===== config.mk =====
export PLATFORM = ihp-sg13g2
export DESIGN_NAME = mcu_cmd_bridge
export DESIGN_NICKNAME = d
export VERILOG_FILES = /design/src/rtl/mcu_cmd_bridge.sv
export SDC_FILE = /design/constraint.sdc
export NUM_CORES = 1
export LEC_CHECK = 0
export BUFFER_PORTS_ARGS = -buffer_cell sg13g2_buf_2
export CAP_MARGIN = 20
export CORE_ASPECT_RATIO = 0.7
export CORE_MARGIN = 18
export CORE_UTILIZATION = 55
export CTS_BUF_LIST = sg13g2_buf_16
export CTS_CLUSTER_SIZE = 4
export DETAILED_ROUTE_END_ITERATION = 8
export PLACE_DENSITY = 0.87
export SLEW_MARGIN = 20
export SYNTH_ARGS = -nofsm -noshare
export SYNTH_HDL_FRONTEND = slang
export SYNTH_SLANG_ARGS = --single-unit
export TNS_END_PERCENT = 20

===== constraint.sdc =====
create_clock -name SClk -period 1.6 [get_ports SClk]
set_clock_uncertainty 0.15 [all_clocks]
set_input_delay 0.08 -clock SClk [delete_from_list [all_inputs] [get_ports SClk]]
set_output_delay 0.08 -clock SClk [all_outputs]
set_load 0.02 [all_outputs]

===== src/rtl/mcu_cmd_bridge.sv =====
// Host-register to SPI command bridge with TX/RX byte FIFOs.
// Optional macro MCU_CMD_BRIDGE_TIMEOUT_EN: abandon a transfer after 4095 WAIT cycles.

module mcu_cmd_bridge_fifo #(
    parameter int DEPTH = 4
) (
    input  logic                       clk,
    input  logic                       rst_n,
    input  logic                       flush_i,
    input  logic                       push_i,
    input  logic                       pop_i,
    input  logic [7:0]                 wdata_i,
    output logic [7:0]                 rdata_o,
    output logic [$clog2(DEPTH):0]     count_o
);
    localparam int AW = $clog2(DEPTH);
    localparam int CW = AW + 1;

    logic [7:0]    mem_q [DEPTH];
    logic [AW-1:0] wr_ptr_q, rd_ptr_q;
    logic [CW-1:0] cnt_q;
    logic          pop_ok, push_ok;

    // A push into a full FIFO is accepted only when a pop frees a slot in the same cycle.
    assign pop_ok  = pop_i & (cnt_q != '0);
    assign push_ok = push_i & ((cnt_q != CW'(DEPTH)) | pop_ok);

    always_ff @(posedge clk or negedge rst_n) begin
        if (!rst_n) begin
            wr_ptr_q <= '0;
            rd_ptr_q <= '0;
            cnt_q    <= '0;
        end else if (flush_i) begin
            wr_ptr_q <= '0;
            rd_ptr_q <= '0;
            cnt_q    <= '0;
        end else begin
            if (push_ok) wr_ptr_q <= wr_ptr_q + 1'b1;
            if (pop_ok)  rd_ptr_q <= rd_ptr_q + 1'b1;
            cnt_q <= cnt_q + CW'(push_ok) - CW'(pop_ok);
        end
    end

    always_ff @(posedge clk) begin
        if (push_ok && !flush_i) mem_q[wr_ptr_q] <= wdata_i;
    end

    assign rdata_o = mem_q[rd_ptr_q];
    assign count_o = cnt_q;
endmodule

module mcu_cmd_bridge #(
    parameter int MAX_LEN    = 8,
    parameter int FIFO_DEPTH = 4
) (
    input  logic       SClk,
    input  logic       nReset,
    input  logic       WrStrobe,
    input  logic       RdStrobe,
    input  logic       SelCtrl,
    input  logic       SelLen,
    input  logic       SelData,
    input  logic [7:0] WriteData,
    output logic [7:0] ReadData,
    input  logic       SPIDi,
    output logic       SPIDo,
    output logic       nMCUSel,
    output logic       SPIClkRunning,
    output logic       SPIClkStretch
);
    localparam int CW = $clog2(FIFO_DEPTH) + 1;

    typedef enum logic [2:0] {
        S_IDLE, S_LOWER_CS, S_CMD, S_DATA, S_WAIT, S_RAISE_CS
    } state_t;

    state_t        state_q, state_d;
    logic [3:0]    cmd_q, cmd_d;
    logic [3:0]    len_q, len_d;
    logic [3:0]    bytes_left_q, bytes_left_d;
    logic [3:0]    remaining;
    logic [7:0]    shift_q, shift_d;
    logic [2:0]    bit_cnt_q, bit_cnt_d;
    logic          cs_n_q, cs_n_d;
    logic          err_q, err_d;

    logic          is_idle, is_read, start_ok, flush;
    logic          tx_push, tx_pop, tx_empty, tx_full, tx_drop;
    logic          rx_push, rx_pop, rx_pop_ok, rx_empty, rx_underflow, rx_full_next;
    logic [CW-1:0] tx_count, rx_count, rx_cnt_next;
    logic [7:0]    tx_head, rx_head, byte_load, status;
    logic [3:0]    len_sat;
    logic          byte_ready, timeout_hit;

    assign is_idle  = (state_q == S_IDLE);
    assign is_read  = cmd_q[0];
    assign start_ok = WrStrobe & SelCtrl & WriteData[4] & (WriteData[3:1] < 3'd6) & is_idle;
    assign flush    = WrStrobe & SelCtrl & WriteData[7] & is_idle;
    assign len_sat  = (WriteData[3:0] > 4'(MAX_LEN)) ? 4'(MAX_LEN) : WriteData[3:0];

    assign tx_push      = WrStrobe & SelData;
    assign tx_empty     = (tx_count == '0);
    assign tx_full      = (tx_count == CW'(FIFO_DEPTH));
    assign tx_drop      = tx_push & tx_full & ~tx_pop;

    assign rx_pop       = RdStrobe & SelData;
    assign rx_empty     = (rx_count == '0);
    assign rx_pop_ok    = rx_pop & ~rx_empty;
    assign rx_underflow = rx_pop & rx_empty;
    assign rx_push      = (state_q == S_DATA) & is_read & (bit_cnt_q == 3'd7);
    // Fullness after this cycle's push/pop decides whether the next read byte may start.
    assign rx_cnt_next  = rx_count + CW'(rx_push) - CW'(rx_pop_ok);
    assign rx_full_next = (rx_cnt_next == CW'(FIFO_DEPTH));

    assign byte_ready = is_read ? ~rx_full_next : ~tx_empty;
    assign byte_load  = is_read ? 8'hFF : tx_head;

    mcu_cmd_bridge_fifo #(.DEPTH(FIFO_DEPTH)) u_tx_fifo (
        .clk     (SClk),
        .rst_n   (nReset),
        .flush_i (flush),
        .push_i  (tx_push),
        .pop_i   (tx_pop),
        .wdata_i (WriteData),
        .rdata_o (tx_head),
        .count_o (tx_count)
    );

    mcu_cmd_bridge_fifo #(.DEPTH(FIFO_DEPTH)) u_rx_fifo (
        .clk     (SClk),
        .rst_n   (nReset),
        .flush_i (flush),
        .push_i  (rx_push),
        .pop_i   (rx_pop),
        .wdata_i ({shift_q[6:0], SPIDi}),
        .rdata_o (rx_head),
        .count_o (rx_count)
    );

`ifdef MCU_CMD_BRIDGE_TIMEOUT_EN
    logic [11:0] wait_cnt_q;

    always_ff @(posedge SClk or negedge nReset) begin
        if (!nReset)                wait_cnt_q <= '0;
        else if (state_q == S_WAIT) wait_cnt_q <= wait_cnt_q + 12'd1;
        else                        wait_cnt_q <= '0;
    end

    // The 4095th consecutive stalled cycle gives up on the transfer.
    assign timeout_hit = (state_q == S_WAIT) & (wait_cnt_q == 12'd4094) & ~byte_ready;
`else
    assign timeout_hit = 1'b0;
`endif

    always_comb begin
        state_d      = state_q;
        cmd_d        = cmd_q;
        shift_d      = shift_q;
        bit_cnt_d    = bit_cnt_q;
        bytes_left_d = bytes_left_q;
        cs_n_d       = cs_n_q;
        tx_pop       = 1'b0;
        remaining    = bytes_left_q;
        case (state_q)
            S_IDLE: begin
                if (start_ok) begin
                    state_d      = S_LOWER_CS;
                    cmd_d        = WriteData[3:0];
                    bytes_left_d = len_q;
                end
            end
            S_LOWER_CS: begin
                shift_d   = {4'hF, cmd_q};
                bit_cnt_d = 3'd0;
                cs_n_d    = 1'b0;
                state_d   = S_CMD;
            end
            S_CMD, S_DATA: begin
                shift_d   = {shift_q[6:0], SPIDi};
                bit_cnt_d = bit_cnt_q + 3'd1;
                if (bit_cnt_q == 3'd7) begin
                    if (state_q == S_DATA) remaining = bytes_left_q - 4'd1;
                    bytes_left_d = remaining;
                    if (remaining == 4'd0) begin
                        state_d = S_RAISE_CS;
                    end else if (byte_ready) begin
                        shift_d = byte_load;
                        tx_pop  = ~is_read;
                        state_d = S_DATA;
                    end else begin
                        state_d = S_WAIT;
                    end
                end
            end
            S_WAIT: begin
                if (byte_ready) begin
                    shift_d   = byte_load;
                    tx_pop    = ~is_read;
                    bit_cnt_d = 3'd0;
                    state_d   = S_DATA;
                end else if (timeout_hit) begin
                    state_d = S_RAISE_CS;
                end
            end
            S_RAISE_CS: begin
                cs_n_d  = 1'b1;
                shift_d = 8'hFF;
                state_d = S_IDLE;
            end
            default: state_d = S_IDLE;
        endcase
    end

    always_comb begin
        err_d = err_q;
        if (start_ok) err_d = 1'b0;
        if (tx_drop || rx_underflow || timeout_hit) err_d = 1'b1;
        len_d = len_q;
        if (WrStrobe && SelLen) len_d = len_sat;
    end

    always_ff @(posedge SClk or negedge nReset) begin
        if (!nReset) begin
            state_q      <= S_IDLE;
            cmd_q        <= 4'd0;
            len_q        <= 4'd0;
            bytes_left_q <= 4'd0;
            shift_q      <= 8'hFF;
            bit_cnt_q    <= 3'd0;
            cs_n_q       <= 1'b1;
            err_q        <= 1'b0;
        end else begin
            state_q      <= state_d;
            cmd_q        <= cmd_d;
            len_q        <= len_d;
            bytes_left_q <= bytes_left_d;
            shift_q      <= shift_d;
            bit_cnt_q    <= bit_cnt_d;
            cs_n_q       <= cs_n_d;
            err_q        <= err_d;
        end
    end

    assign status = {~is_idle, ~rx_empty, tx_full, err_q, cmd_q};

    always_comb begin
        ReadData = 8'h00;
        if (SelCtrl)      ReadData = status;
        else if (SelData) ReadData = rx_empty ? 8'hFF : rx_head;
    end

    assign SPIDo         = shift_q[7];
    assign nMCUSel       = cs_n_q;
    assign SPIClkRunning = (state_q == S_CMD) || (state_q == S_DATA);
    assign SPIClkStretch = (state_q == S_WAIT);
endmodule

==> results of run 1 <==
final timing paths:
kind	startpoint	to	slack, ns	depth (start not counted)
min in group asynchronous	nReset	nMCUSel	0.34	2
max	state_q[2]	u_tx_fifo.count_o[1]	-0.14	9
min reg2reg	u_rx_fifo.mem_q[1][4]	u_rx_fifo.mem_q[1][4]	0.13	2
max reg2reg	state_q[2]	u_tx_fifo.count_o[1]	-0.14	9
max in group asynchronous	nReset	u_tx_fifo.count_o[2]	0.54	4
min	SelLen	len_q[2]	0.02	3
sequential cells by signal (all words and copies together), names as in the netlist:
signal,count
nMCUSel,1
shift_q,8
u_tx_fifo.wr_ptr_q,2
u_tx_fifo.count_o,3
u_tx_fifo.rd_ptr_q,2
len_q,4
u_tx_fifo.mem_q,32
u_rx_fifo.count_o,3
u_rx_fifo.rd_ptr_q,2
u_rx_fifo.wr_ptr_q,2
cmd_q,4
bit_cnt_q,3
bytes_left_q,4
u_rx_fifo.mem_q,32
state_q,3
err_q,1
kinds of logic after synthesis:
logic type / count (synthesis)
other: 1
and+or+nand+nor: 180
buffers and inverters: 73
AOI/OAI and AO/OA: 125
xor gates and xnor gates: 12
DFF: 106
muxes: 64
repair_timing:
item                                    in CTS  in global routing
resized for setup                           14                 19
endpoints found under the hold margin       41                  0
setup buffers                                9                  2
pin swaps                                   20                 22
endpoints found under the setup margin      80                104
hold buffers                                10                  0
routing by layer:
layer,global-route usage [%],share of wire [%],up-vias
Metal1,-,-,2356
Metal2,23.9,49,2247
Metal3,15.9,45,221
Metal4,0.426,5.6,2
Metal5,0,0.089,-
final cells by class:
| cell class | instances | area, µm² | share of cell area (%) |
|---|---|---|---|
| timing repair buffer | 137 | 1310 | 10.5 |
| multi-input combinational | 381 | 4520 | 36.2 |
| inverter | 25 | 140 | 1.12 |
| sequential | 106 | 5210 | 41.7 |
| tie | 64 | 464 | 3.72 |
| clock inverter | 15 | 81.6 | 0.654 |
| clock buffer | 17 | 771 | 6.17 |
power by group:
part | switching [mW] | internal [mW] | total, mW
Combinational | 1.29 | 1.50 | 2.78
Sequential | 0.473 | 4.74 | 5.21
Clock | 0.802 | 1.56 | 2.36
Total | 2.56 | 7.80 | 10.4
worst max-delay path, cell delays in order (launching register included):
cell and delay [ns]:
dfrbpq_2 0.19, nand3b_1 0.16, xnor2_1 0.14, o21ai_1 0.16, buf_2 0.13, a221oi_1 0.27
buf_2 0.16, a22oi_1 0.08, xor2_1 0.12, nor2_1 0.07
metrics by stage:
stage	cell area [µm²]	instances	total power, mW	setup slack, ns
after floorplan	10700	624	7.03	-0.0597
after global placement	11300	693	7.65	-0.0639
after detailed placement	11300	693	7.80	-0.173
after CTS	12400	744	10.2	-0.0669
after global routing	12500	745	10.8	-0.202
final	12500	745	10.4	-0.141
synthesized netlist by cell type (all sizes together):
cell,count
xor2,4
nand2,70
a22oi,11
nor4,5
nor2b,5
nand2b,14
o21ai,63
xnor2,8
mux2,48
and4,2
a21o,16
and2,7
nor3,10
mux4,16
or2,7
inv,25
and3,3
a21oi,22
a221oi,13
dfrbpq,106
or3,1
nor2,40
buf,48
nand3b,3
nand3,9
nand4,3
or4,1
tiehi,1
==> metrics.csv, run 1 <==
metric,value,unit
Gate Count Post-Synth,561,
GP Congestion,0.486,
largest family of logic cells by synthesized area,simple AND/OR/NAND/NOR gates,
"Setup violations, final",67,
synth warn,1,
fill cell count,726,
Initial DRC Count,358,
"leading cell types in the layout, fill and taps excluded","dfrbpq_1, buf_1, nand2_1",
diode count,0,
vias post-DR,4826,
post-route ant nets,0,
RSZ-0062 raised after global routing,yes,
Clock H-tree levels,4,
post-synthesis average cell area,18.3,µm²
dpl hpwl,15200,µm
Residual DRC,0,
Area Growth Syn to Fin,22.0,%
routed wl Metal4,1210,µm
Synth Cell Area,10200,µm²
layout cell share with drive strength beyond 1,13.7,%
Worst Hold Class,in2reg,
nets,748,
violated checks,"fanout limit, setup timing",
vias in the first global route,4827,
Finished Core Util,70.0,%
initial antenna violation count,0,
WL Metal2,10500,µm
Crit Path Class,reg2reg,
CP Max Fanout,4,
pin count of the biggest net entering global routing,17,
Die Width,199,µm
IO Port Bufs,27,
Yosys top cell by area,dfrbpq_1,
post-synthesis simple-gate area fraction,14.9,%
post-synthesis compound-gate area fraction,12.6,%
status,"complete, but fails checks",
Metal3 WL,9670,µm
Synth Register Bits,106,
worst-skew pair later-pin latency,0.22,ns
DR pass1 iterations,4,
Static Leak,438,nW
CP Capture Type,register,
GRT Total Usage,9.81,%
post-synthesis sequential area ratio,50.7,%
Tcrit/Tclk final,109,%
distinct cell type count of the synthesized netlist,36,
grt ovf,0,
Top Ports,28,
Rows,29,
Critical Path AT,1.68,ns
Initial Util,57.4,%
first-pass GRT wire length,33200,µm
final hold vios,0,
Core Area,17800,µm²
Worst EP required,1.54,ns
Hold Slack,0.0168,ns
n_taps,0,
mux contribution to synthesized area,14.5,%
f_max,574,MHz
CTS buffer count,17,
Setup TNS,-4.06,ns
max-fanout violation count,1,
CTS max path bufs,2,
Via-to-Cell Ratio,6.48,
routed wire length,21400,µm
post-synthesis xor/xnor area fraction,1.70,%
minimum clock period,1.74,ns
crit start category,register,
largest cells by area after synthesis,"dfrbpq_1, mux2_1, mux4_1",
"Reg clk slew, reported paths",0.03,ns
Synth top area share,50.7,%
Max VDD drop,0.0147,V
CTS tree,done,
CTS Sinks,106,
die area,29900,µm²
power density over the cells,830,nW/µm²
Rel. slew slack,87.8,%
Max-Cap Viols,0,
clk root buf,buf_16,
wire per inst,28.7,µm
fin. max-slew vios,0,
post-route worst setup slack,-0.141,ns
Tightest Pin Transition,0.307,ns
Die Y,150,µm
"most common cell after layout, fill and taps aside",dfrbpq_1,
Note: power is estimated with default switching activity, not from simulation.
==> run 2: changes to the inputs <==
- CTS_CLUSTER_DIAMETER: not set -> 30
- SYNTH_HIERARCHICAL: not set -> 1
==> run 2 against run 1 <==
  * The flow still finishes with violations (fanout limit, setup timing)
  * Critical path type unchanged
  * Sequential power is 6.9% higher
  * Largest cell class unchanged
  * Worst hold slack better by 0.0025 ns
  * Via count is 2.9% lower
  * Sequential share of layout area is 0.058 points lower
  * Worst setup slack better by 0.042 ns
  * Largest power group unchanged
==> metrics.csv, run 2 <==
metric,value,unit,change
GRT Total Usage,9.34,%,was 9.81%
nets,718,,was 748
pin count of the biggest net entering global routing,17,,unchanged
Worst EP required,1.54,ns,about the same
Via-to-Cell Ratio,6.63,,was 6.48
layout cell share with drive strength beyond 1,14.0,%,was 13.7%
Top Ports,28,,unchanged
Tcrit/Tclk final,106,%,was 109%
fin area,12500,µm²,unchanged
Die Width,198,µm,was 199 µm
DP Area,11200,µm²,was 11300 µm²
worst-skew pair later-pin latency,0.22,ns,about the same
Sw Ratio,25.4,%,was 24.7%
Area Growth Syn to Fin,23.0,%,was 22.0%
reg2reg start,state_q[2],,unchanged
minimum clock period,1.70,ns,was 1.74 ns
Clock power frac,20.8,%,was 22.8%
CTS Sinks,106,,unchanged
n_taps,0,,unchanged
post-route worst setup slack,-0.0993,ns,was -0.141 ns
RSZ-0062 raised after global routing,yes,,unchanged
CTS tree,done,,unchanged
diode count,0,,unchanged
Psw,2.82,mW,was 2.56 mW
max-fanout violation count,1,,unchanged
post-synthesis average cell area,19.8,µm²,was 18.3 µm²
Gate Count Post-Synth,513,,was 561
worst hold start,SelLen,,unchanged
first-pass GRT wire length,31400,µm,was 33200 µm
Rows,29,,unchanged
Setup TNS,-0.947,ns,was -4.06 ns
synth warn,5,,was 1
"leading cell types in the layout, fill and taps excluded","dfrbpq_1, mux2_1, buf_1",,"was dfrbpq_1, buf_1, nand2_1"
CP Launch Point,state_q[2],,unchanged
Critical Path AT,1.64,ns,was 1.68 ns
GP Congestion,0.480,,was 0.486
Crit Path Class,reg2reg,,unchanged
grt ovf,0,,unchanged
violated checks,"fanout limit, setup timing",,unchanged
Rel. slew slack,83.9,%,was 87.8%
IO Port Bufs,27,,unchanged
"Setup violations, final",22,,was 67
Non-Filler Instances,706,,was 745
"Reg clk slew, reported paths",0.03,ns,about the same
crit start category,register,,unchanged
internal power,8.28,mW,was 7.80 mW
Synth top area share,51.1,%,was 50.7%
Synth Cell Area,10200,µm²,about the same
Worst Hold Class,in2reg,,unchanged
power share of the sequential group,50.2,%,was 50.3%
Core Area,17700,µm²,was 17800 µm²
cell with the most instances after synthesis,dfrbpq_1,,unchanged
power density over the cells,889,nW/µm²,was 830 nW/µm²
dpl hpwl,14700,µm,was 15200 µm
Clock H-tree levels,4,,unchanged
Logic pwr share,29.0,%,was 26.9%
biggest regs,"u_rx_fifo/mem_q: 32 flops, u_tx_fifo/mem_q: 32 flops, shift_q: 8 flops",,"was u_rx_fifo.mem_q: 32 flops, u_tx_fifo.mem_q: 32 flops, shift_q: 8 flops"
clk root buf,buf_16,,unchanged
initial antenna violation count,0,,unchanged
Static Leak,431,nW,was 438 nW
Die Y,150,µm,about the same
post-route ant nets,0,,unchanged
Overall Power,11.1,mW,was 10.4 mW
status,"complete, but fails checks",,unchanged
Yosys top cell by area,dfrbpq_1,,unchanged
vias post-DR,4684,,was 4826
Initial DRC Count,378,,was 358
largest cells by area after synthesis,"dfrbpq_1, mux2_1, mux4_1",,unchanged
"Top FF cell, synth",dfrbpq_1,,unchanged
Max VDD drop,0.0181,V,was 0.0147 V
Synth Register Bits,106,,unchanged
vias in the first global route,4660,,was 4827
CP Capture Type,register,,unchanged
Initial Util,57.3,%,was 57.4%
"top cells by count, synth","dfrbpq_1, mux2_1, o21ai_1",,"was dfrbpq_1, nand2_1, o21ai_1"
CTS max path bufs,2,,unchanged
Finished Core Util,70.4,%,was 70.0%
distinct cell type count of the synthesized netlist,35,,was 36
CTS buffer count,17,,unchanged
dpl cells,657,,was 693
Residual DRC,0,,unchanged
Max-Cap Viols,0,,unchanged
"most common cell after layout, fill and taps aside",dfrbpq_1,,unchanged
routed wire length,20400,µm,was 21400 µm
die area,29700,µm²,was 29900 µm²
final hold vios,0,,unchanged
post-synthesis sequential area ratio,51.1,%,was 50.7%
fin. max-slew vios,0,,unchanged
wire per inst,28.9,µm,was 28.7 µm
CP Max Fanout,3,,was 4
Tightest Pin Transition,0.403,ns,was 0.307 ns
f_max,588,MHz,was 574 MHz
DR pass1 iterations,5,,was 4
==> run 2: cell types whose count changed after synthesis, sizes merged, moves of 7 or more <==
cell | previous run | this run
nor2b | 5 | 15
nor2 | 40 | 25
nand2 | 70 | 39
buf | 48 | 30
a22oi | 11 | 4
a21o | 16 | 4
o21ai | 63 | 52
mux2 | 48 | 72
==> run 2: layout make-up <==
class,instances,area (µm²)
repair buffers,138,1400
clock buffers,17,771
tie cells,64,464
clock inverters,6,32.7
inverters,28,152
multi-input cells,347,4470
fillers,719,5240
flip-flops and latches,106,5200
==> run 2: path summary, 6_finish.rpt <==
kind | to | slack (ns) | depth (start not counted)
max | shift_q[1] | -0.1 | 8
min | len_q[0] | 0.02 | 3
max reg2reg | shift_q[1] | -0.1 | 8
min reg2reg | len_q[0] | 0.16 | 2
max in group asynchronous | shift_q[3] | 0.46 | 4
min in group asynchronous | cmd_q[3] | 0.31 | 2
==> run 2: worst max-delay path, stage by stage (launching register included) <==
cell and delay [ns]:
dfrbpq_1 0.17, nand3b_1 0.11, buf_4 0.10, nor3_2 0.13, mux2_2 0.23, nor3_2 0.14, o21ai_1 0.15, a221oi_1 0.25
o21ai_1 0.13
==> run 2: stage by stage <==
stage / hold WS (ns) / setup slack (ns)
final: 0.0193 / -0.0993
after global placement: 0.124 / -0.0352
after CTS: 0.00404 / -0.0586
after global routing: 0.0226 / -0.224
after floorplan: 0.0256 / -0.108
after detailed placement: 0.133 / -0.130
==> run 2: power groups by stage <==
stage | clock network (mW) | registers (mW) | logic [mW]
after floorplan | 0 | 5.40 | 2.23
after global placement | 0 | 5.51 | 2.81
after detailed placement | 0 | 5.57 | 2.95
after CTS | 2.33 | 5.56 | 3.11
after global routing | 2.43 | 5.65 | 3.48
final | 2.31 | 5.57 | 3.22
==> run 2: layer usage <==
layer / vias to the layer above / GRT usage [%] / routed length [µm]
Metal5: - / 0 / 63
Metal4: 6 / 0.889 / 1640
Metal1: 2258 / - / -
Metal2: 2148 / 23.6 / 10200
Metal3: 272 / 14.2 / 8460
==> run 2: kinds of logic (layout without fill, tap and decap cells) <==
logic type,Yosys count,after routing,share of synthesized area (%)
muxes,88,88,18.9
DFF,106,106,51.1
AOI/OAI and AO/OA,99,99,9.81
and+or+nand+nor,152,152,13.6
other,2,64,0.143
buffers and inverters,58,189,5.32
xor gates and xnor gates,8,8,1.14
==> run 2: repair_timing <==
action                                  in CTS  in global routing
hold endpoints to repair                    40                  0
resized for setup                           11                 15
hold buffers                                13                  0
pin swaps                                    9                 10
setup buffers                                6                  8
endpoints found under the setup margin      77                 94
==> run 3: changes to the inputs <==
- CORE_UTILIZATION: 55 -> 37
- PLACE_DENSITY: 0.87 -> 0.65
==> run 3 against run 2 <==
  * The run still ends with fanout limit, setup timing unresolved
  * Sequential power decreased by 0.9%
  * Non-clock buffer count is 1 lower
  * Clock-buffer cell count unchanged
  * Die area increased by 38%
  * Worst setup slack gained 0.071 ns
==> metrics.csv, run 3 (synthesis results as in run 2) <==
metric,value,unit,change
status,"complete, but fails checks",,unchanged
violated checks,"fanout limit, setup timing",,unchanged
Overall Power,11.0,mW,was 11.1 mW
CP Max Fanout,4,,was 3
final hold vios,0,,unchanged
FF+latch area,5190,µm²,was 5200 µm²
post-route worst setup slack,-0.0284,ns,was -0.0993 ns
Die Y,175,µm,was 150 µm
Max VDD drop,0.0140,V,was 0.0181 V
CTS max path bufs,2,,unchanged
"Setup violations, final",32,,was 22
CTS tree,done,,unchanged
fill cell count,1547,,was 719
Critical Path AT,1.57,ns,was 1.64 ns
n_taps,0,,unchanged
Area Growth Syn to Fin,22.6,%,was 23.0%
Rel. slew slack,86.4,%,was 83.9%
pin count of the biggest net entering global routing,17,,unchanged
Static Leak,985,nW,was 431 nW
Tightest Pin Transition,0.340,ns,was 0.403 ns
dpl hpwl,15000,µm,was 14700 µm
Max-Cap Viols,0,,unchanged
"Reg clk slew, reported paths",0.03,ns,about the same
vias post-DR,4396,,was 4684
area of the multi-input gates,4450,µm²,was 4470 µm²
first-pass GRT wire length,30400,µm,was 31400 µm
biggest regs,"u_rx_fifo/mem_q: 32 flops, u_tx_fifo/mem_q: 32 flops, shift_q: 8 flops",,unchanged
CP Capture Type,register,,unchanged
"most common cell after layout, fill and taps aside",dfrbpq_1,,unchanged
Worst Hold Class,in2reg,,unchanged
Initial Util,37.7,%,was 57.3%
post-route ant nets,0,,unchanged
GRT Total Usage,6.45,%,was 9.34%
layout cell share with drive strength beyond 1,13.6,%,was 14.0%
Clock H-tree levels,4,,unchanged
Initial DRC Count,231,,was 378
Via-to-Cell Ratio,6.24,,was 6.63
fin. max-slew vios,0,,unchanged
CTS buffer count,17,,unchanged
Rows,36,,was 29
f_max,614,MHz,was 588 MHz
routed wire length,19300,µm,was 20400 µm
RSZ-0062 raised after global routing,yes,,unchanged
Die Width,234,µm,was 198 µm
worst-skew pair later-pin latency,0.22,ns,about the same
Residual DRC,0,,unchanged
dpl cells,662,,was 657
nets,717,,was 718
max-fanout violation count,1,,unchanged
initial antenna violation count,0,,unchanged
Crit Path Class,reg2reg,,unchanged
Tcrit/Tclk final,102,%,was 106%
Worst EP required,1.54,ns,about the same
DR pass1 iterations,4,,was 5
power density over the cells,881,nW/µm²,was 889 nW/µm²
Non-Filler Instances,705,,was 706
die area,40900,µm²,was 29700 µm²
diode count,0,,unchanged
grt ovf,0,,unchanged
Hold Slack,0.0370,ns,was 0.0193 ns
crit start category,register,,unchanged
Top Ports,28,,unchanged
vias in the first global route,4577,,was 4660
CTS Sinks,106,,unchanged
IO Port Bufs,27,,unchanged
minimum clock period,1.63,ns,was 1.70 ns
GP Congestion,0.464,,was 0.480
wire per inst,27.4,µm,was 28.9 µm
Core Area,26900,µm²,was 17700 µm²
clk root buf,buf_16,,unchanged
"leading cell types in the layout, fill and taps excluded","dfrbpq_1, mux2_1, buf_1",,unchanged
==> run 3: metal layers <==
metal	wire, µm	share of wire (%)	up-vias	track usage, %
Metal1	-	-	2252	-
Metal2	9700	50	2039	15.0
Metal3	9120	47	105	11.1
Metal5	0	0	-	0
Metal4	533	2.8	0	0.0320
==> run 3: metrics by stage <==
stage                     utilization, %  setup WS [ns]  cell area, µm²  setup TNS (ns)
after detailed placement            42.2        -0.0788           11400           -1.40
after global routing                46.3         -0.132           12500           -6.46
after floorplan                        -         -0.108           10600           -1.73
final                               46.3        -0.0284           12500          -0.335
after CTS                           46.1        -0.0154           12400          -0.156
after global placement              42.2       -0.00797           11400         -0.0535
==> run 3: worst paths after layout <==
path	start	endpoint	slack [ns]	depth (start not counted)
min in group asynchronous	nReset	nMCUSel	0.34	2
max reg2reg	state_q[2]	shift_q[7]	-0.03	9
min reg2reg	len_q[2]	len_q[2]	0.14	2
max	state_q[2]	shift_q[7]	-0.03	9
min	SelLen	len_q[1]	0.04	3
max in group asynchronous	nReset	shift_q[5]	0.50	4
==> run 3: cell type report <==
cell class	instances	area share, %
Clock buffer	17	6.19
Clock inverter	6	0.262
Inverter	28	1.22
Multi-Input combinational cell	347	35.7
Sequential cell	106	41.7
Tie cell	64	3.73
Timing Repair Buffer	137	11.2
==> run 3: what timing repair did <==
action / CTS / global route
hold buffers: 11 / 0
endpoints found under the setup margin: 46 / 97
resized for setup: 4 / 8
pin swaps: 13 / 2
hold endpoints to repair: 43 / 0
setup buffers: 8 / 1
==> run 3: where the power goes <==
| part | internal [mW] | switching, mW | total [mW] |
|---|---|---|---|
| Clock | 1.54 | 0.784 | 2.33 |
| Sequential | 5.07 | 0.443 | 5.52 |
| Combinational | 1.64 | 1.48 | 3.12 |
| Total | 8.25 | 2.71 | 11.0 |
==> run 3: worst max-delay path, stage by stage, from the launching register on <==
cell      delay (ns)
dfrbpq_1        0.17
nand3b_1        0.15
buf_1           0.11
nor3_2          0.11
mux2_2          0.22
nor3_2          0.16
o21ai_1         0.10
buf_4           0.10
a221oi_1        0.17
a21oi_2         0.05
